`src/rtl/micron_pkg.sv`:
```
// Shared constants and state encoding for the ADC page streamer.
package micron_pkg;

  localparam logic [7:0]  SYNC0_DEFAULT  = 8'hAA;
  localparam logic [7:0]  SYNC1_DEFAULT  = 8'h55;
  localparam int unsigned BYTES_PER_WORD = 6;
  localparam int unsigned HDR_BYTES      = 3;

  typedef enum logic [2:0] {
    StIdle,
    StHdr0,
    StHdr1,
    StHdr2,
    StRd,
    StWait,
    StByte,
    StNext
  } stream_state_e;

endpackage

```
`src/rtl/cdc_sync_edge.sv`:
```
// Two-flop synchroniser for a slow level from another clock domain, plus a
// one-cycle pulse whenever the synchronised level changes.
module cdc_sync_edge (
  input  logic clk_i,
  input  logic rst_ni,
  input  logic d_i,
  output logic level_o,
  output logic pulse_o
);

  logic meta_q, sync_q, prev_q;

  // Synchroniser chain and a delayed copy for change detection.
  always_ff @(posedge clk_i or negedge rst_ni) begin
    if (!rst_ni) begin
      meta_q <= 1'b0;
      sync_q <= 1'b0;
      prev_q <= 1'b0;
    end else begin
      meta_q <= d_i;
      sync_q <= meta_q;
      prev_q <= sync_q;
    end
  end

  assign level_o = sync_q;
  assign pulse_o = sync_q ^ prev_q;

endmodule

```
`src/rtl/adc_page_streamer.sv`:
```
// Streams completed ADC RAM pages as framed bytes: SYNC0, SYNC1, seq, then
// each 48-bit word big-endian. One extra page may queue behind the active one.
module adc_page_streamer
  import micron_pkg::*;
#(
  parameter int unsigned WORDS_PER_PAGE = 128,
  parameter int unsigned RAM_LAT        = 2,
  parameter logic [7:0]  SYNC0          = SYNC0_DEFAULT,
  parameter logic [7:0]  SYNC1          = SYNC1_DEFAULT
) (
  input  logic        usb_clock,
  input  logic        m_reset,
  input  logic        enable,
  input  logic        adc_ram_block,
  input  logic [47:0] adc_ram_rd_data,
  output logic [7:0]  adc_ram_rd_addr,
  output logic [7:0]  tx_data,
  output logic        tx_valid,
  input  logic        tx_ready,
  output logic        busy,
  output logic        overrun,
  input  logic        clr_overrun
);

  stream_state_e state_q;
  logic [7:0]    addr_q, tx_data_q, seq_q;
  logic          tx_valid_q, busy_q, overrun_q;
  logic          pending_q, pend_page_q, page_q;
  logic [6:0]    word_idx_q;
  logic [3:0]    wait_cnt_q;
  logic [2:0]    byte_cnt_q;
  logic [47:0]   sreg_q;

  logic blk_level, blk_pulse;
  logic page_ready, ready_page;
  logic hs, last_word, frame_end;
  logic start_new, start_pend, start_frame, start_page, ovr_evt;

  cdc_sync_edge u_blk_sync (
    .clk_i   (usb_clock),
    .rst_ni  (m_reset),
    .d_i     (adc_ram_block),
    .level_o (blk_level),
    .pulse_o (blk_pulse)
  );

  // The page just finished is the one the receiver has moved away from.
  assign page_ready = blk_pulse & enable;
  assign ready_page = ~blk_level;

  assign hs        = tx_valid_q & tx_ready;
  assign last_word = (word_idx_q == 7'(WORDS_PER_PAGE - 1));
  assign frame_end = (state_q == StNext) & last_word;

  // A fresh page_ready at frame end with nothing queued starts immediately
  // rather than being parked as pending.
  assign start_new   = page_ready & ((state_q == StIdle) | (frame_end & ~pending_q));
  assign start_pend  = frame_end & pending_q;
  assign start_frame = start_new | start_pend;
  assign start_page  = start_new ? ready_page : pend_page_q;
  assign ovr_evt     = page_ready & pending_q;

  // Streamer FSM with registered outputs and page scheduling.
  always_ff @(posedge usb_clock or negedge m_reset) begin
    if (!m_reset) begin
      state_q     <= StIdle;
      addr_q      <= 8'h00;
      tx_data_q   <= 8'h00;
      tx_valid_q  <= 1'b0;
      busy_q      <= 1'b0;
      overrun_q   <= 1'b0;
      seq_q       <= 8'h00;
      pending_q   <= 1'b0;
      pend_page_q <= 1'b0;
      page_q      <= 1'b0;
      word_idx_q  <= 7'd0;
      wait_cnt_q  <= 4'd0;
      byte_cnt_q  <= 3'd0;
      sreg_q      <= 48'h0;
    end else begin
      // A new loss event wins over a simultaneous clear.
      overrun_q <= (overrun_q & ~clr_overrun) | ovr_evt;
      if (!enable) begin
        state_q    <= StIdle;
        tx_valid_q <= 1'b0;
        busy_q     <= 1'b0;
        pending_q  <= 1'b0;
        seq_q      <= 8'h00;
        word_idx_q <= 7'd0;
      end else begin
        if (start_frame) begin
          state_q    <= StHdr0;
          page_q     <= start_page;
          word_idx_q <= 7'd0;
          tx_data_q  <= SYNC0;
          tx_valid_q <= 1'b1;
          busy_q     <= 1'b1;
        end else begin
          unique case (state_q)
            StIdle: ;
            StHdr0: if (hs) begin
              tx_data_q <= SYNC1;
              state_q   <= StHdr1;
            end
            StHdr1: if (hs) begin
              tx_data_q <= seq_q;
              state_q   <= StHdr2;
            end
            StHdr2: if (hs) begin
              tx_valid_q <= 1'b0;
              addr_q     <= {page_q, word_idx_q};
              state_q    <= StRd;
            end
            StRd: begin
              wait_cnt_q <= 4'd0;
              state_q    <= StWait;
            end
            StWait: begin
              if (wait_cnt_q == 4'(RAM_LAT - 1)) begin
                sreg_q     <= adc_ram_rd_data;
                tx_data_q  <= adc_ram_rd_data[47:40];
                tx_valid_q <= 1'b1;
                byte_cnt_q <= 3'd0;
                state_q    <= StByte;
              end else begin
                wait_cnt_q <= wait_cnt_q + 4'd1;
              end
            end
            StByte: if (hs) begin
              if (byte_cnt_q == 3'(BYTES_PER_WORD - 1)) begin
                tx_valid_q <= 1'b0;
                state_q    <= StNext;
              end else begin
                tx_data_q  <= sreg_q[39:32];
                sreg_q     <= {sreg_q[39:0], 8'h00};
                byte_cnt_q <= byte_cnt_q + 3'd1;
              end
            end
            StNext: begin
              if (last_word) begin
                busy_q  <= 1'b0;
                state_q <= StIdle;
              end else begin
                word_idx_q <= word_idx_q + 7'd1;
                addr_q     <= {page_q, word_idx_q + 7'd1};
                state_q    <= StRd;
              end
            end
            default: state_q <= StIdle;
          endcase
        end
        if (frame_end) seq_q <= seq_q + 8'd1;
        if (start_pend) pending_q <= 1'b0;
        // Queue (or replace) the next page; this overrides the clear above.
        if (page_ready && !start_new) begin
          pending_q   <= 1'b1;
          pend_page_q <= ready_page;
        end
      end
    end
  end

  assign adc_ram_rd_addr = addr_q;
  assign tx_data         = tx_data_q;
  assign tx_valid        = tx_valid_q;
  assign busy            = busy_q;
  assign overrun         = overrun_q;

endmodule
```
`config.mk`:
```
export PLATFORM = asap7
export DESIGN_NAME = adc_page_streamer
export DESIGN_NICKNAME = d
export VERILOG_FILES = /design/src/rtl/micron_pkg.sv /design/src/rtl/cdc_sync_edge.sv /design/src/rtl/adc_page_streamer.sv
export SDC_FILE = /design/constraint.sdc
export NUM_CORES = 1
export LEC_CHECK = 0
export CELL_PAD_IN_SITES_DETAIL_PLACEMENT = 0
export CELL_PAD_IN_SITES_GLOBAL_PLACEMENT = 2
export CORE_MARGIN = 2
export CORE_UTILIZATION = 35
export CORNER = BC
export DETAILED_ROUTE_END_ITERATION = 6
export DONT_BUFFER_PORTS = 1
export PLACE_DENSITY_LB_ADDON = 0.1
export SLEW_MARGIN = 20
export SYNTH_ARGS = -nofsm -noshare
export SYNTH_HDL_FRONTEND = slang
export SYNTH_SLANG_ARGS = --single-unit
export TNS_END_PERCENT = 30
```
`constraint.sdc`:
```
# times in ps, capacitances in fF
create_clock -name usb_clock -period 307 [get_ports usb_clock]
set_clock_uncertainty 20 [all_clocks]
set_input_delay 30.7 -clock usb_clock [delete_from_list [all_inputs] [get_ports usb_clock]]
set_output_delay 30.7 -clock usb_clock [all_outputs]
set_load 5 [all_outputs]
```
`asap7_excerpts/config.mk`:
```
# Some lines of asap7/config.mk
# The design's config.mk overrides what is set with ?=.
export DONT_USE_CELLS          = *x1p*_ASAP7* *xp*_ASAP7*
export DONT_USE_CELLS          += SDF* ICG*
export PLACE_DENSITY ?= 0.60
export MIN_ROUTING_LAYER       ?= M2
export MIN_CLK_ROUTING_LAYER   ?= M4
export MAX_ROUTING_LAYER       ?= M7
```
`asap7_excerpts/tech.lef`:
```
# Some lines of asap7/lef/asap7_tech_1x_201209.lef
LAYER M2
  TYPE ROUTING ;
  DIRECTION HORIZONTAL ;
  WIDTH 0.018 ;
  PITCH 0.045 0.036 ;
END M2
LAYER M3
  TYPE ROUTING ;
  DIRECTION VERTICAL ;
  PITCH 0.036 ;
  WIDTH 0.018 ;
END M3
LAYER M4
  TYPE ROUTING ;
  DIRECTION HORIZONTAL ;
  PITCH 0.048 ;
  WIDTH 0.024 ;
END M4
LAYER M5
  TYPE ROUTING ;
  DIRECTION VERTICAL ;
  PITCH 0.048 ;
  WIDTH 0.024 ;
END M5
LAYER M6
  TYPE ROUTING ;
  DIRECTION HORIZONTAL ;
  PITCH 0.064 ;
  WIDTH 0.032 ;
END M6
LAYER M7
  TYPE ROUTING ;
  DIRECTION VERTICAL ;
  PITCH 0.064 ;
  WIDTH 0.032 ;
  TYPE ROUTING ;
  DIRECTION VERTICAL ;
END M7
# Some lines of asap7/lef/asap7sc7p5t_28_R_1x_220121a.lef
SITE asap7sc7p5t
  CLASS CORE ;
  SIZE 0.054 BY 0.270 ;
END asap7sc7p5t
```
`asap7_excerpts/setRC.tcl`:
```
# Some lines of asap7/setRC.tcl
# kohm/um and fF/um, for estimates until the routed wires are extracted.
set_layer_rc -layer M2 -resistance 4.62311E-02 -capacitance 1.84542E-01
set_layer_rc -layer M3 -resistance 3.63251E-02 -capacitance 1.53955E-01
set_layer_rc -layer M4 -resistance 2.03083E-02 -capacitance 1.89434E-01
set_layer_rc -layer M5 -resistance 1.93005E-02 -capacitance 1.71593E-01
set_layer_rc -layer M6 -resistance 1.18619E-02 -capacitance 1.76146E-01
set_layer_rc -layer M7 -resistance 1.25311E-02 -capacitance 1.47030E-01
set_wire_rc -signal -resistance 3.23151E-02 -capacitance 1.73323E-01
set_wire_rc -clock -resistance 5.13971E-02 -capacitance 1.44549E-01
```
`asap7_excerpts/cells.lib`:
```
/* Parts of the Liberty data used for synthesis and timing (excerpt, values as in the source).
   Cells: for some kinds of gate, the type with the most instances after synthesis (run 1). It also
   covers part of the worst setup path after synthesis (run 1). Some of that path's arcs have their
   delay table, with only the index points near the path's slews and loads. All files have the units
   and conditions of the first. Everything else is left out. */
/* asap7/lib/NLDM/asap7sc7p5t_AO_RVT_FF_nldm_211120.lib.gz */
library (asap7sc7p5t_AO_RVT_FF_nldm_211120) {
  delay_model : table_lookup;
  capacitive_load_unit (1,ff);
  leakage_power_unit : "1pW";
  time_unit : "1ps";
  voltage_unit : "1V";
  nom_temperature : 0;
  nom_voltage : 0.77;
  operating_conditions (PVT_0P77V_0C) {
    process : 1;
    temperature : 0;
    voltage : 0.77;
  }
  cell (AOI21x1_ASAP7_75t_R) {
    area : 0.11664;
    leakage_power () {
      value : 80.7926;
    }
    pin (Y) {
      direction : output;
      function : "(!A1 * !B) + (!A2 * !B)";
    }
    pin (A1) {
      direction : input;
      capacitance : 1.23979;
    }
    pin (A2) {
      direction : input;
      capacitance : 1.08977;
    }
    pin (B) {
      direction : input;
      capacitance : 1.24162;
    }
  }
}
/* asap7/lib/NLDM/asap7sc7p5t_INVBUF_RVT_FF_nldm_220122.lib.gz */
library (asap7sc7p5t_INVBUF_RVT_FF_nldm_211120) {
  lu_table_template (delay_template_7x7_x1) {
    variable_1 : input_net_transition;
    variable_2 : total_output_net_capacitance;
  }
  cell (BUFx6f_ASAP7_75t_R) {
    area : 0.1458;
    pin (Y) {
      direction : output;
      function : "A";
      timing () {
        related_pin : "A";
        timing_sense : positive_unate;
        timing_type : combinational;
        cell_fall (delay_template_7x7_x1) {
          index_1 ("5, 10, 20");
          index_2 ("2.88, 5.76, 11.52");
          values ( \
            "11.6621, 13.293, 16.0337", \
            "13.3651, 14.9841, 17.745", \
            "16.4406, 18.0847, 20.795" \
          );
        }
      }
    }
    pin (A) {
      direction : input;
      capacitance : 1.33316;
    }
  }
  cell (INVx1_ASAP7_75t_R) {
    area : 0.04374;
    leakage_power () {
      value : 32.6162;
    }
    pin (Y) {
      direction : output;
      function : "!A";
    }
    pin (A) {
      direction : input;
      capacitance : 0.683716;
    }
  }
}
/* asap7/lib/NLDM/asap7sc7p5t_OA_RVT_FF_nldm_211120.lib.gz */
library (asap7sc7p5t_OA_RVT_FF_nldm_211120) {
  cell (OA211x2_ASAP7_75t_R) {
    area : 0.11664;
    leakage_power () {
      value : 109.87;
    }
    pin (Y) {
      direction : output;
      function : "(A1 * B * C) + (A2 * B * C)";
    }
    pin (A1) {
      direction : input;
      capacitance : 0.541166;
    }
    pin (A2) {
      direction : input;
      capacitance : 0.570419;
    }
    pin (B) {
      direction : input;
      capacitance : 0.437017;
    }
    pin (C) {
      direction : input;
      capacitance : 0.447261;
    }
  }
}
/* asap7/lib/NLDM/asap7sc7p5t_SIMPLE_RVT_FF_nldm_211120.lib.gz */
library (asap7sc7p5t_SIMPLE_RVT_FF_nldm_250407) {
  lu_table_template (delay_template_7x7) {
    variable_1 : input_net_transition;
    variable_2 : total_output_net_capacitance;
  }
  cell (AND2x2_ASAP7_75t_R) {
    area : 0.08748;
    pin (Y) {
      direction : output;
      function : "(A * B)";
      timing () {
        related_pin : "B";
        timing_sense : positive_unate;
        timing_type : combinational;
        cell_rise (delay_template_7x7) {
          index_1 ("5, 10");
          index_2 ("1.44, 2.88");
          values ( \
            "14.5526, 17.064", \
            "16.0074, 18.5079" \
          );
        }
      }
    }
    pin (A) {
      direction : input;
      capacitance : 0.565527;
    }
    pin (B) {
      direction : input;
      capacitance : 0.577011;
    }
  }
  cell (NAND2x1_ASAP7_75t_R) {
    area : 0.08748;
    cell_leakage_power : 73.0228;
    leakage_power () {
      value : 73.0228;
    }
    pin (Y) {
      direction : output;
      function : "(!A) + (!B)";
    }
    pin (A) {
      direction : input;
      capacitance : 1.07898;
    }
    pin (B) {
      direction : input;
      capacitance : 1.08055;
    }
  }
  cell (OR3x1_ASAP7_75t_R) {
    area : 0.08748;
    pin (Y) {
      direction : output;
      function : "(A) + (B) + (C)";
      timing () {
        related_pin : "C";
        timing_sense : positive_unate;
        timing_type : combinational;
        cell_fall (delay_template_7x7) {
          index_1 ("20, 40");
          index_2 ("1.44, 2.88, 5.76");
          values ( \
            "24.8895, 29.1497, 36.5426", \
            "27.5249, 31.9081, 39.4055" \
          );
        }
      }
    }
    pin (A) {
      direction : input;
      capacitance : 0.653695;
    }
    pin (B) {
      direction : input;
      capacitance : 0.613187;
    }
    pin (C) {
      direction : input;
      capacitance : 0.646268;
    }
  }
  cell (OR4x2_ASAP7_75t_R) {
    area : 0.11664;
    pin (Y) {
      direction : output;
      function : "(A) + (B) + (C) + (D)";
      timing () {
        related_pin : "C";
        timing_sense : positive_unate;
        timing_type : combinational;
        cell_fall (delay_template_7x7) {
          index_1 ("20, 40, 80");
          index_2 ("1.44, 2.88, 5.76");
          values ( \
            "33.772, 37.0467, 42.2917", \
            "37.1491, 40.4303, 45.6838", \
            "42.4906, 45.891, 51.3268" \
          );
        }
      }
    }
    pin (A) {
      direction : input;
      capacitance : 0.656953;
    }
    pin (B) {
      direction : input;
      capacitance : 0.61397;
    }
    pin (C) {
      direction : input;
      capacitance : 0.611683;
    }
    pin (D) {
      direction : input;
      capacitance : 0.629715;
    }
  }
  cell (OR5x1_ASAP7_75t_R) {
    area : 0.11664;
    pin (Y) {
      direction : output;
      function : "(A) + (B) + (C) + (D) + (E)";
      timing () {
        related_pin : "E";
        timing_sense : positive_unate;
        timing_type : combinational;
        cell_fall (delay_template_7x7) {
          index_1 ("5, 10");
          index_2 ("1.44, 2.88, 5.76, 11.52");
          values ( \
            "34.6834, 39.835, 48.3359, 63.0679", \
            "35.5111, 40.6736, 49.1681, 63.9006" \
          );
        }
      }
    }
    pin (A) {
      direction : input;
      capacitance : 0.56734;
    }
    pin (B) {
      direction : input;
      capacitance : 0.522478;
    }
    pin (C) {
      direction : input;
      capacitance : 0.520474;
    }
    pin (D) {
      direction : input;
      capacitance : 0.52088;
    }
    pin (E) {
      direction : input;
      capacitance : 0.561649;
    }
  }
  cell (XOR2x2_ASAP7_75t_R) {
    area : 0.16038;
    pin (Y) {
      direction : output;
      function : "(A * !B) + (!A * B)";
      timing () {
        related_pin : "B";
        timing_sense : non_unate;
        timing_type : combinational;
        cell_rise (delay_template_7x7) {
          index_1 ("20, 40");
          index_2 ("1.44, 2.88");
          values ( \
            "28.3523, 30.9757", \
            "32.7811, 35.3928" \
          );
        }
      }
    }
    pin (A) {
      direction : input;
      capacitance : 0.995826;
    }
    pin (B) {
      direction : input;
      capacitance : 1.08174;
    }
  }
}
/* asap7/lib/NLDM/asap7sc7p5t_SEQ_RVT_FF_nldm_220123.lib */
library (asap7sc7p5t_SEQ_RVT_FF_nldm_220123) {
  lu_table_template (delay_template_7x7) {
    variable_1 : input_net_transition;
    variable_2 : total_output_net_capacitance;
  }
  cell (DFFASRHQNx1_ASAP7_75t_R) {
    area : 0.37908;
    leakage_power () {
      value : 190.671;
    }
    pin (QN) {
      direction : output;
      function : "IQN";
      timing () {
        related_pin : "CLK";
        timing_sense : non_unate;
        timing_type : rising_edge;
        cell_fall (delay_template_7x7) {
          index_1 ("5, 10");
          index_2 ("2.88, 5.76");
          values ( \
            "46.7566, 56.3899", \
            "48.2945, 57.9249" \
          );
        }
      }
    }
    pin (CLK) {
      direction : input;
      capacitance : 0.503152;
    }
    pin (D) {
      direction : input;
      capacitance : 0.623429;
    }
    pin (RESETN) {
      direction : input;
      capacitance : 0.802909;
    }
    pin (SETN) {
      direction : input;
      capacitance : 1.16446;
    }
    ff (IQN,IQNN) {
      clear : "!SETN";
      clocked_on : "CLK";
      next_state : "!D";
      preset : "!RESETN";
    }
  }
}
```
Cells and area after synthesis (run 1), for the excerpt's cell types
Instances and area
  DFFASRHQNx1: count 90, total area 34.117 um2
  INVx1: count 55, total area 2.406 um2
  AOI21x1: count 48, total area 5.599 um2
  NAND2x1: count 46, total area 4.024 um2
  OA211x2: count 38, total area 4.432 um2
  AND2x2: count 15, total area 1.312 um2
  OR3x1: count 14, total area 1.225 um2
  XOR2x2: count 7, total area 1.123 um2
  BUFx6f: count 6, total area 0.875 um2
  OR5x1: count 2, total area 0.233 um2
  OR4x2: count 1, total area 0.117 um2
  other types (23): count 171, total area 16.607 um2
  all cells: count 493, total area 72.069 um2

Slew, load and delay along the worst setup path after synthesis (run 1)
Ideal clock, no wire load.
Start of the path
  path kind: register -> register
  launch clock arrival: 0.0 ps
Arc by arc
  DFFASRHQNx1: arc CLK -> QN, transitions rise -> fall, input transition 0.0 ps, fanout 6, load capacitance 4.89 fF, cell delay 51.9 ps, arrival at the output 51.9 ps
  OR4x2: arc C -> Y, transitions fall -> fall, input transition 36.3 ps, fanout 5, load capacitance 4.26 fF, cell delay 42.3 ps, arrival at the output 94.3 ps
  OR3x1: arc A -> Y, transitions fall -> fall, input transition 19.7 ps, fanout 1, load capacitance 1.33 fF, cell delay 24.2 ps, arrival at the output 118.4 ps
  BUFx6f: arc A -> Y, transitions fall -> fall, input transition 11.8 ps, fanout 8, load capacitance 6.47 fF, cell delay 15.9 ps, arrival at the output 134.3 ps
  OR5x1: arc E -> Y, transitions fall -> fall, input transition 9.0 ps, fanout 4, load capacitance 3.40 fF, cell delay 42.0 ps, arrival at the output 176.3 ps
  OR3x1: arc C -> Y, transitions fall -> fall, input transition 25.3 ps, fanout 4, load capacitance 3.40 fF, cell delay 31.2 ps, arrival at the output 207.6 ps
  XOR2x2: arc B -> Y, transitions fall -> rise, input transition 21.7 ps, fanout 1, load capacitance 0.58 fF, cell delay 27.2 ps, arrival at the output 234.7 ps
  AND2x2: arc B -> Y, transitions rise -> rise, input transition 6.7 ps, fanout 1, load capacitance 0.62 fF, cell delay 13.6 ps, arrival at the output 248.4 ps
End of the path
  arrival time: 248.4 ps
  required time: 272.4 ps
  path slack: 24.0 ps

==> impl_metrics.csv, run 1 <==
group,metric,value,unit
pwr,seq_power_share,39.3,%
place,port_buffers,0,
logic_synthesis,ys.flop_type,"DFFASRHQNx1",
status,status,"finished clean",
place,place_congestion,0.556,
timing,relSlewSlack,49.2,%
finish,synthToLayoutAreaGrowth,26.4,%
logic_synthesis,yosys-top-cells-count,"DFFASRHQNx1 (90), INVx1 (55), AOI21x1 (48)",
drt,wl,1660,um
global_routing,grt.total_usage,5.99,%
global_routing,grt_pass1_vias,4962,
clock_network,cts_buffers,9,
floorplan,die_h,18.3,um
drt,vias,5364,
global_routing,grt_max_degree,91,
setup_path,critical-path-top-delay-family,"buffers and inverters",
pwr,power.share.combinational,40.9,%
timing,hold_viol,0,
timing,fmax,3300,MHz
drt,wl_m3,781,um
pwr,clockPowerShare,19.8,%
drt,wl_per_cell,1.98,um
timing,worstMarginPinSlew,163,ps
logic_synthesis,synth_seq_cells,90,
finish,nNetsFinal,785,
drt,wl_m2,703,um
place,post-dp-hpwl,1140,um
drt,drc,0,
timing,setup_tns,0,ps
timing,setup_viol,0,
logic_synthesis,synth_seq_area_share,47.3,%
floorplan,ioPinCount,73,
setup_path,slowest_delay,54,ps
drt,viasPerCell,6.39,
global_routing,gr-total-overflow,0,
setup_path,critPathKind,"flip-flop to flip-flop",
floorplan,core_area,200,sq um
setup_path,cp.required,322,ps
timing,finalCriticalPeriod,303,ps
pwr,power.internal,971,uW
setup_path,cp-start-kind,"flip-flop",
finish,antennaDiodeCount,0,
pwr,power_density,17300,nW/um^2
drt,routed.top_layer,"M5",
drt,drtAntennaViolNets,0,
logic_synthesis,syn_inst,493,
pwr,switching_share,38.4,%
floorplan,die_area,337,sq um
logic_synthesis,async_reset_ff_share,100,%
timing,finalCritPeriodShare,98.8,%
clock_network,clockBufferDepth,2,
clock_network,clk_pin_slew,21,ps
logic_synthesis,synth_top_cell_area_share,47.3,%
clock_network,cts_root_buf,"BUFx4",
setup_path,end_kind,"flip-flop",
setup_path,cp.arrival,319,ps
job,cap_violations,0,
timing,rsz0062_at_grt,"false",
floorplan,die_w,18.3,um
clock_network,cts_setup_buffers,0,
clock_network,htreeDepth,3,
logic_synthesis,synth_area_leaders,"DFFASRHQNx1 (47%), AOI21x1 (7.8%), OA211x2 (6.2%), NAND2x1 (5.6%), AO21x1 (4.2%)",
pwr,cellLeakagePower,50.5,nW
worst_hold_path,min_path_type,"input port to flip-flop",
logic_synthesis,syn_avg_cell_area,0.146,sq um
floorplan,rows,52,
drt,drt_iter0_drc,110,
clock_network,clock_latency,49,ps
logic_synthesis,ys_types,34,
logic_synthesis,synth_most_common_cell,"DFFASRHQNx1",
setup_path,cp_slowest_cell,"DFFASRHQNx1",
logic_synthesis,synth_top_cell_by_area,"DFFASRHQNx1",
logic_synthesis,synth_warnings,1,
timing,drv_slew,0,
floorplan,start_util,36.0,%
drt,first_pass_iters,3,
setup_path,cp_num_buf_inv,4,
pwr,max-vdd-ir-drop,4.75,mV
clock_network,cts.sinks,90,
global_routing,grt_pass1_wl,2640,um
finish,drive_gt1_share,37.9,%
timing,whs,2.76,ps
setup_path,path_cells,"BUFx3, INVx1, OR3x2, BUFx6f, OA211x2, BUFx2, AOI21x1",
logic_synthesis,synth_area,72.1,sq um
setup_path,cp_max_fo,74,
drt,dr_wl_m4,111,um
pwr,p_sw,605,uW
clock_network,cts_tree,"built",
==> state kept, by name, summed over array words and instances (netlist names) <==
register,count
tx_data,8
word_idx_q,7
pend_page_q,1
sreg_q,40
state_q,3
page_q,1
pending_q,1
busy,1
tx_valid,1
adc_ram_rd_addr,8
u_blk_sync.level_o,1
overrun,1
seq_q,8
u_blk_sync.meta_q,1
wait_cnt_q,4
u_blk_sync.prev_q,1
byte_cnt_q,3
==> area by class of cell <==
type	count	area, sq um
Clock buffer	14	1.85
Clock inverter	2	0.190
Fill cell	1071	109
Inverter	55	2.41
Multi-Input combinational cell	315	32.7
Sequential cell	90	34.1
Tap cell	104	3.03
Tie cell	90	3.94
Timing Repair Buffer	170	12.9
==> power by group through the flow <==
| stage | Sequential (mW) | Combinational, mW | Clock (mW) |
|---|---|---|---|
| after global routing | 0.627 | 0.678 | 0.331 |
| final | 0.619 | 0.644 | 0.313 |
| after detailed placement | 0.633 | 0.566 | 0 |
| after global placement | 0.632 | 0.564 | 0 |
| after CTS | 0.620 | 0.641 | 0.318 |
| after floorplan | 0.606 | 0.554 | 0 |
==> worst paths after layout <==
path	start	to	slack, ps	cells after the start
min reg2reg	u_blk_sync.meta_q$_DFF_PN0_	u_blk_sync.level_o$_DFF_PN0_	12	1
max	state_q[0]$_DFFE_PN0P_	sreg_q[13]$_DFFE_PN0P_	4	7
min in group asynchronous	m_reset	tx_data[2]$_DFFE_PN0P_	5	4
min	adc_ram_rd_data[31]	sreg_q[31]$_DFFE_PN0P_	3	5
max in group asynchronous	m_reset	word_idx_q[3]$_DFFE_PN0P_	221	4
max reg2reg	state_q[0]$_DFFE_PN0P_	sreg_q[13]$_DFFE_PN0P_	4	7
==> per-stage QoR <==
step / setup slack, ps / total power, mW / std cells / utilization [%] / cell area (sq um)
4_1_cts: 12.5 / 1.58 / 822 / 44.8 / 89.8
5_1_grt: 1.76 / 1.64 / 840 / 45.5 / 91.1
2_1_floorplan: 24.0 / 1.16 / 582 / - / 76.0
3_5_place_dp: 1.85 / 1.20 / 667 / 38.6 / 77.3
3_3_place_gp: 7.34 / 1.20 / 667 / 38.6 / 77.3
6_report: 3.72 / 1.58 / 840 / 45.5 / 91.1
==> logic make-up after synthesis <==
kind of cell	synth area share (%)
compound gates	26.1
xor+xnor	2.00
buf+inv	7.42
flops	47.3
other cells	0.0607
simple gates	17.1
==> repair_timing <==
action / in CTS / in global routing
setup endpoints to repair: 10 / 0
hold buffers: 138 / 18
hold endpoints to repair: 162 / 7
==> worst reg2reg max path, delay by kind of cell, from the launching register on <==
family | cells | stage delay, ps
buffers and inverters | 4 | 81
DFF | 1 | 54
and+or+nand+nor | 1 | 29
AOI/OAI and AO/OA | 2 | 107
==> layer usage <==
| metal | vias up | GRT usage (%) |
|---|---|---|
| M1 | 2076 | - |
| M7 | - | 0 |
| M6 | 0 | 0 |
| M2 | 3026 | 14.1 |
| M3 | 215 | 11.2 |
| M4 | 47 | 1.74 |
| M5 | 0 | 2.35 |
==> cell usage in the layout (no fill, tap or decap), types with 11 or more instances in the layout <==
master,netlist,final
AO21x1,35,35
OAI21x1,16,16
OA21x2,14,15
AND3x1,25,25
AOI21x1,48,48
BUFx3,4,13
INVx1,55,55
OR3x1,14,13
DFFASRHQNx1,90,90
NOR2x1,11,11
OA211x2,38,38
AND2x2,15,15
NAND2x1,46,46
OR2x2,12,12
BUFx2,22,154
TIEHIx1,1,90
(Power assumes the default switching activity.)
==> inputs of run 2 (changes only) <==
--- a/config.mk
+++ b/config.mk
@@ -12,7 +12,7 @@
 export CORNER = BC
 export DETAILED_ROUTE_END_ITERATION = 6
 export DONT_BUFFER_PORTS = 1
-export PLACE_DENSITY_LB_ADDON = 0.1
+export PLACE_DENSITY = 0.7
 export SLEW_MARGIN = 20
 export SYNTH_ARGS = -nofsm -noshare
 export SYNTH_HDL_FRONTEND = slang
==> run 2 against run 1 <==
Effect of this change:
- the run now ends with setup timing unresolved
- cell area grew 0.88%
- sequential power hardly changed
- global-route usage fell by 0.35 points
- final cell count is 0.71% higher
- worst setup slack worse by 5.5 ps
- register-to-register slack lost 5 ps
- non-clock buffer count is 6 higher
- die area unchanged
- sequential share of layout area is 0.33 points lower
- critical path depth unchanged
- sequential cell count did not move
- clock-buffer cell count fell by 3
==> impl_metrics.csv, run 2 (synthesized netlist as in run 1, its figures left out) <==
group,metric,value,unit
status,status,"complete, but fails checks",
status,violations,"setup timing",
setup_path,r2r-start,"state_q[0]$_DFFE_PN0P_",
floorplan,ioPinCount,73,
drt,wl_per_cell,1.94,um
finish,mostFrequentLayoutCells,"BUFx2 (162), DFFASRHQNx1 (90), TIEHIx1 (90), INVx1 (55), AOI21x1 (48)",
worst_hold_path,hp-start,"adc_ram_rd_data[7]",
setup_path,path_cells,"BUFx3, INVx1, OR3x2, BUFx6f, OA211x2, AOI21x1, BUFx2",
clock_network,cts_root_buf,"BUFx4",
finish,layout_commonest_cell,"BUFx2",
pwr,power.share.combinational,42.2,%
clock_network,cts_buffers,9,
setup_path,cp.required,325,ps
finish,synthToLayoutAreaGrowth,27.5,%
timing,finalCriticalPeriod,309,ps
pwr,cellLeakagePower,51.1,nW
clock_network,cts_setup_buffers,0,
setup_path,cp_max_fo,74,
global_routing,grt_pass1_vias,4919,
finish,fin_cells,846,
setup_path,slowest_delay,57,ps
global_routing,grt_max_degree,91,
global_routing,gr-total-overflow,0,
drt,vias,5437,
worst_hold_path,worst_hold_path.num_cells,5,
floorplan,rows,52,
timing,hold_viol,0,
pwr,p_total,1.58,mW
timing,worstMarginPinSlew,168,ps
setup_path,cp-start-kind,"flip-flop",
place,post-dp-hpwl,1090,um
drt,drc,0,
finish,regMostFlops,"sreg_q",
setup_path,critical-path-top-delay-family,"buffers and inverters",
setup_path,critPathKind,"flip-flop to flip-flop",
floorplan,die_w,18.3,um
clock_network,htreeDepth,3,
finish,drive_gt1_share,38.7,%
pwr,p_sw,624,uW
floorplan,die_h,18.3,um
place,port_buffers,0,
drt,viasPerCell,6.43,
setup_path,cp_num_buf_inv,4,
setup_path,reg2regPathDepth,7,
clock_network,clk_pin_slew,22,ps
floorplan,core_area,200,sq um
clock_network,clockBufferDepth,2,
pwr,switching_share,39.5,%
timing,drv_slew,0,
setup_path,r2r-end,"sreg_q[30]$_DFFE_PN0P_",
place,place_inst,665,
pwr,clockPowerShare,18.5,%
job,cap_violations,0,
drt,first_pass_iters,4,
drt,wl_m3,782,um
timing,relSlewSlack,47.5,%
drt,wl,1640,um
setup_path,cp.arrival,327,ps
finish,nNetsFinal,791,
pwr,seq_power_share,39.3,%
pwr,max-vdd-ir-drop,3.98,mV
drt,dr_wl_m4,124,um
global_routing,grt.total_usage,5.64,%
finish,antennaDiodeCount,0,
pwr,power.internal,954,uW
finish,largest_reg_flops,40,
floorplan,start_util,36.0,%
drt,drt_iter0_drc,147,
drt,routed.top_layer,"M5",
worst_hold_path,holdPathEnd,"sreg_q[7]$_DFFE_PN0P_",
timing,fmax,3240,MHz
worst_hold_path,min_path_type,"input port to flip-flop",
clock_network,cts.sinks,90,
clock_network,clock_latency,49,ps
timing,finalCritPeriodShare,101,%
global_routing,grt_pass1_wl,2500,um
place,place_congestion,0.548,
timing,fin_ws,-1.78,ps
floorplan,die_area,337,sq um
setup_path,end_kind,"flip-flop",
setup_path,r2r_setup_slack,-2,ps
drt,wl_m2,662,um
drt,drtAntennaViolNets,0,
clock_network,cts_tree,"built",
setup_path,cp_slowest_cell,"DFFASRHQNx1",
pwr,power_density,17200,nW/um^2
timing,setup_viol,1,
## run 2: changes by cell type in the layout (fill, tap and decap cells not counted), moves of 2 or more
cell and change:
BUFx2 +8, BUFx3 -3, BUFx8 -3, CKINVDCx5p33 +2
NAND2x1 -2, NAND2x2 +2
## run 2: per-stage QoR
stage / hold slack (ps) / worst slack (ps) / area [sq um] / utilization [%] / setup TNS [ps]
floorplan: -6.20 / 24.0 / 76.0 / - / 0
CTS: -45.1 / 1.32 / 89.7 / 44.8 / 0
global placement: 0.814 / 19.6 / 77.2 / 38.6 / 0
detailed placement: 0.825 / 16.7 / 77.2 / 38.6 / 0
global route: 0.475 / -21.7 / 91.9 / 45.9 / -306
finish: 3.51 / -1.78 / 91.9 / 45.9 / -1.78
## run 2: power groups by stage
stage	combinational (mW)	sequential (mW)	clock, mW
detailed placement	0.561	0.634	0
CTS	0.657	0.622	0.298
finish	0.666	0.621	0.292
global route	0.703	0.629	0.313
global placement	0.559	0.633	0
floorplan	0.554	0.606	0
## run 2: how the worst max path moves through the flow
stage,start,to,slack (ps),depth (start not counted)
finish,state_q[0]$_DFFE_PN0P_,sreg_q[30]$_DFFE_PN0P_,-2,7
global route,state_q[0]$_DFFE_PN0P_,sreg_q[30]$_DFFE_PN0P_,-22,7
CTS,word_idx_q[5]$_DFFE_PN0P_,sreg_q[30]$_DFFE_PN0P_,1,7
detailed placement,word_idx_q[5]$_DFFE_PN0P_,sreg_q[36]$_DFFE_PN0P_,17,6
global placement,word_idx_q[3]$_DFFE_PN0P_,sreg_q[36]$_DFFE_PN0P_,20,6
floorplan,word_idx_q[4]$_DFFE_PN0P_,seq_q[6]$_DFFE_PN0P_,24,7
## run 2: metal layers
layer  vias up  track usage (%)
M3         251             10.9
M6           0                0
M4          49             1.87
M1        2088                -
M2        3049             12.8
M5           0             2.09
M7           -                0
## run 2: tightest hold or removal path, delay by kind of cell
family | cells | cell delay (ps)
buf+inv | 3 | 35
simple gates | 1 | 10
compound gates | 1 | 12
## run 2: repair_timing
action	4_1_cts	5_1_grt
hold endpoints to repair	162	18
hold buffers	137	27
endpoints found under the setup margin	0	40
## run 2: cell type report
class / instances / area (sq um)
clock buffers: 11 / 1.33
flip-flops and latches: 90 / 34.1
multi-input cells: 315 / 32.8
fillers: 1016 / 108
tie cells: 90 / 3.94
repair buffers: 176 / 13.3
well taps: 104 / 3.03
inverters: 55 / 2.41
clock inverters: 5 / 0.933
==> inputs of run 3 (changes only) <==
--- a/config.mk
+++ b/config.mk
@@ -13,6 +13,7 @@
 export DETAILED_ROUTE_END_ITERATION = 6
 export DONT_BUFFER_PORTS = 1
 export PLACE_DENSITY = 0.7
+export SETUP_SLACK_MARGIN = 20.0
 export SLEW_MARGIN = 20
 export SYNTH_ARGS = -nofsm -noshare
 export SYNTH_HDL_FRONTEND = slang
==> run 3 against run 2 <==
Effect of this change:
- the run still ends with setup timing unresolved
- global-route usage grew 0.064 points
- final cell count is 0.47% higher
- sequential cell count is the same
- fmax fell by 5.2%
- clock power barely moved
- worst setup slack worse by 17 ps
- wire length rose by 0.12%
- non-clock buffer count is 3 higher
- via count increased by 0.55%
- cell area increased by 0.49%
- sequential share of layout area shrank 0.18 points
==> impl_metrics.csv, run 3 (synthesized netlist as in run 1, its figures left out) <==
group,metric,value,unit
status,status,"complete, but fails checks",
status,violations,"setup timing",
floorplan,core_area,200,sq um
setup_path,end_kind,"flip-flop",
place,post-dp-hpwl,1090,um
global_routing,grt_max_degree,91,
setup_path,critPathKind,"flip-flop to flip-flop",
pwr,clockPowerShare,18.5,%
floorplan,die_area,337,sq um
finish,antennaDiodeCount,0,
floorplan,ioPinCount,73,
setup_path,cp.arrival,342,ps
global_routing,grt_pass1_vias,4832,
finish,post-route-util,46.1,%
timing,setup_viol,20,
timing,relSlewSlack,28.4,%
pwr,p_sw,620,uW
drt,first_pass_iters,4,
timing,finalCriticalPeriod,326,ps
drt,wl,1650,um
clock_network,cts_root_buf,"BUFx4",
timing,finalCritPeriodShare,106,%
setup_path,cp_max_fo,74,
worst_hold_path,min_path_type,"input port to flip-flop",
clock_network,htreeDepth,3,
floorplan,die_h,18.3,um
timing,worstMarginPinSlew,229,ps
setup_path,cp-start-kind,"flip-flop",
finish,final_area,92.3,sq um
clock_network,clock_latency,50,ps
place,port_buffers,0,
timing,whs,4.01,ps
finish,nNetsFinal,795,
clock_network,cts.sinks,90,
timing,fmax,3070,MHz
drt,drtAntennaViolNets,0,
setup_path,cp.required,324,ps
pwr,p_total,1.57,mW
pwr,power_density,17000,nW/um^2
place,placed_area,77.2,sq um
worst_hold_path,hp-start,"adc_ram_rd_data[1]",
timing,drv_slew,0,
clock_network,cts_buffers,9,
floorplan,start_util,36.0,%
finish,drive_gt1_share,39.0,%
clock_network,cts_tree,"built",
pwr,switching_share,39.5,%
job,cap_violations,0,
timing,fin_ws,-18.7,ps
drt,wl_per_cell,1.94,um
drt,vias,5467,
clock_network,clk_pin_slew,22,ps
setup_path,r2r-start,"state_q[0]$_DFFE_PN0P_",
pwr,seq_power_share,39.4,%
timing,hold_viol,0,
global_routing,gr-total-overflow,0,
floorplan,rows,52,
global_routing,grt.total_usage,5.71,%
finish,layout_commonest_cell,"BUFx2",
timing,rsz0062_at_grt,"true",
finish,synthToLayoutAreaGrowth,28.1,%
finish,regMostFlops,"sreg_q",
floorplan,die_w,18.3,um
drt,viasPerCell,6.43,
pwr,power.share.combinational,42.1,%
drt,drc,0,
pwr,cellLeakagePower,50.9,nW
finish,fillers,1017,
place,place_congestion,0.548,
clock_network,clockBufferDepth,2,
drt,drt_iter0_drc,123,
finish,largest_reg_flops,40,
setup_path,crit_path_start,"state_q[0]$_DFFE_PN0P_",
global_routing,grt_pass1_wl,2510,um
finish,mostFrequentLayoutCells,"BUFx2 (160), DFFASRHQNx1 (90), TIEHIx1 (90), INVx1 (55), AOI21x1 (48)",
pwr,max-vdd-ir-drop,3.96,mV
pwr,power.internal,948,uW
==> run 3: cell types whose count changed in the layout (fill, tap and decap cells not counted) <==
| cell | change |
|---|---|
| BUFx2 | -2 |
| BUFx6f | -1 |
| BUFx10 | +1 |
| OA21x2 | +1 |
| BUFx3 | +5 |
==> run 3: stage by stage <==
step	setup TNS, ps	cells	worst slack, ps
after floorplan	0	582	24.0
after global placement	0	665	19.6
after detailed placement	0	665	16.7
after CTS	0	819	21.6
after global routing	0	850	8.06
final	-176	850	-18.7
==> run 3: path summary, 6_finish.rpt <==
check / to / slack, ps / cells after the start
max in group asynchronous: adc_ram_rd_addr[4]$_DFFE_PN0P_ / 193 / 5
hold reg to reg: u_blk_sync.level_o$_DFF_PN0_ / 11 / 1
hold / removal: sreg_q[1]$_DFFE_PN0P_ / 4 / 5
min in group asynchronous: tx_data[2]$_DFFE_PN0P_ / 9 / 5
setup reg to reg: sreg_q[38]$_DFFE_PN0P_ / -19 / 7
setup / recovery: sreg_q[38]$_DFFE_PN0P_ / -19 / 7
==> run 3: final cells by class <==
| class | count | area, sq um | area share (%) |
|---|---|---|---|
| flip-flops and latches | 90 | 34.1 | 37.0 |
| tie cells | 90 | 3.94 | 4.26 |
| well taps | 104 | 3.03 | 3.28 |
| repair buffers | 179 | 13.7 | 14.8 |
| multi-input cells | 316 | 32.9 | 35.6 |
| inverters | 55 | 2.41 | 2.61 |
| clock buffers | 11 | 1.33 | 1.44 |
| clock inverters | 5 | 0.933 | 1.01 |
==> run 3: power by group through the flow <==
| stage | clock network, mW | logic (mW) | registers (mW) |
|---|---|---|---|
| CTS | 0.298 | 0.641 | 0.621 |
| floorplan | 0 | 0.554 | 0.606 |
| detailed placement | 0 | 0.561 | 0.634 |
| global route | 0.312 | 0.693 | 0.625 |
| global placement | 0 | 0.559 | 0.633 |
| finish | 0.291 | 0.660 | 0.618 |
==> run 3: critical path, stage by stage, from the launching register on <==
cell and delay (ps):
DFFASRHQNx1 50, BUFx3 26, INVx1 15, OR3x2 29, BUFx6f 19, OA211x2 58, BUFx2 16, AOI21x1 8
==> run 3: what timing repair did <==
item | 4_1_cts | 5_1_grt
endpoints found under the hold margin | 161 | 20
setup buffers | 0 | 5
setup endpoints to repair | 40 | 38
pin swaps | 0 | 0
cloned | 1 | 1
hold buffers | 137 | 25
==> run 3: routing by layer <==
metal / wire, um / up-vias / global-route usage [%] / share of wire [%]
M2: 665 / 3072 / 13.2 / 40
M6: 0 / 0 / 0 / 0
M3: 795 / 251 / 10.7 / 48
M7: 0 / - / 0 / 0
M4: 120 / 46 / 1.94 / 7.3
M1: - / 2098 / - / -
M5: 64 / 0 / 2.20 / 3.9
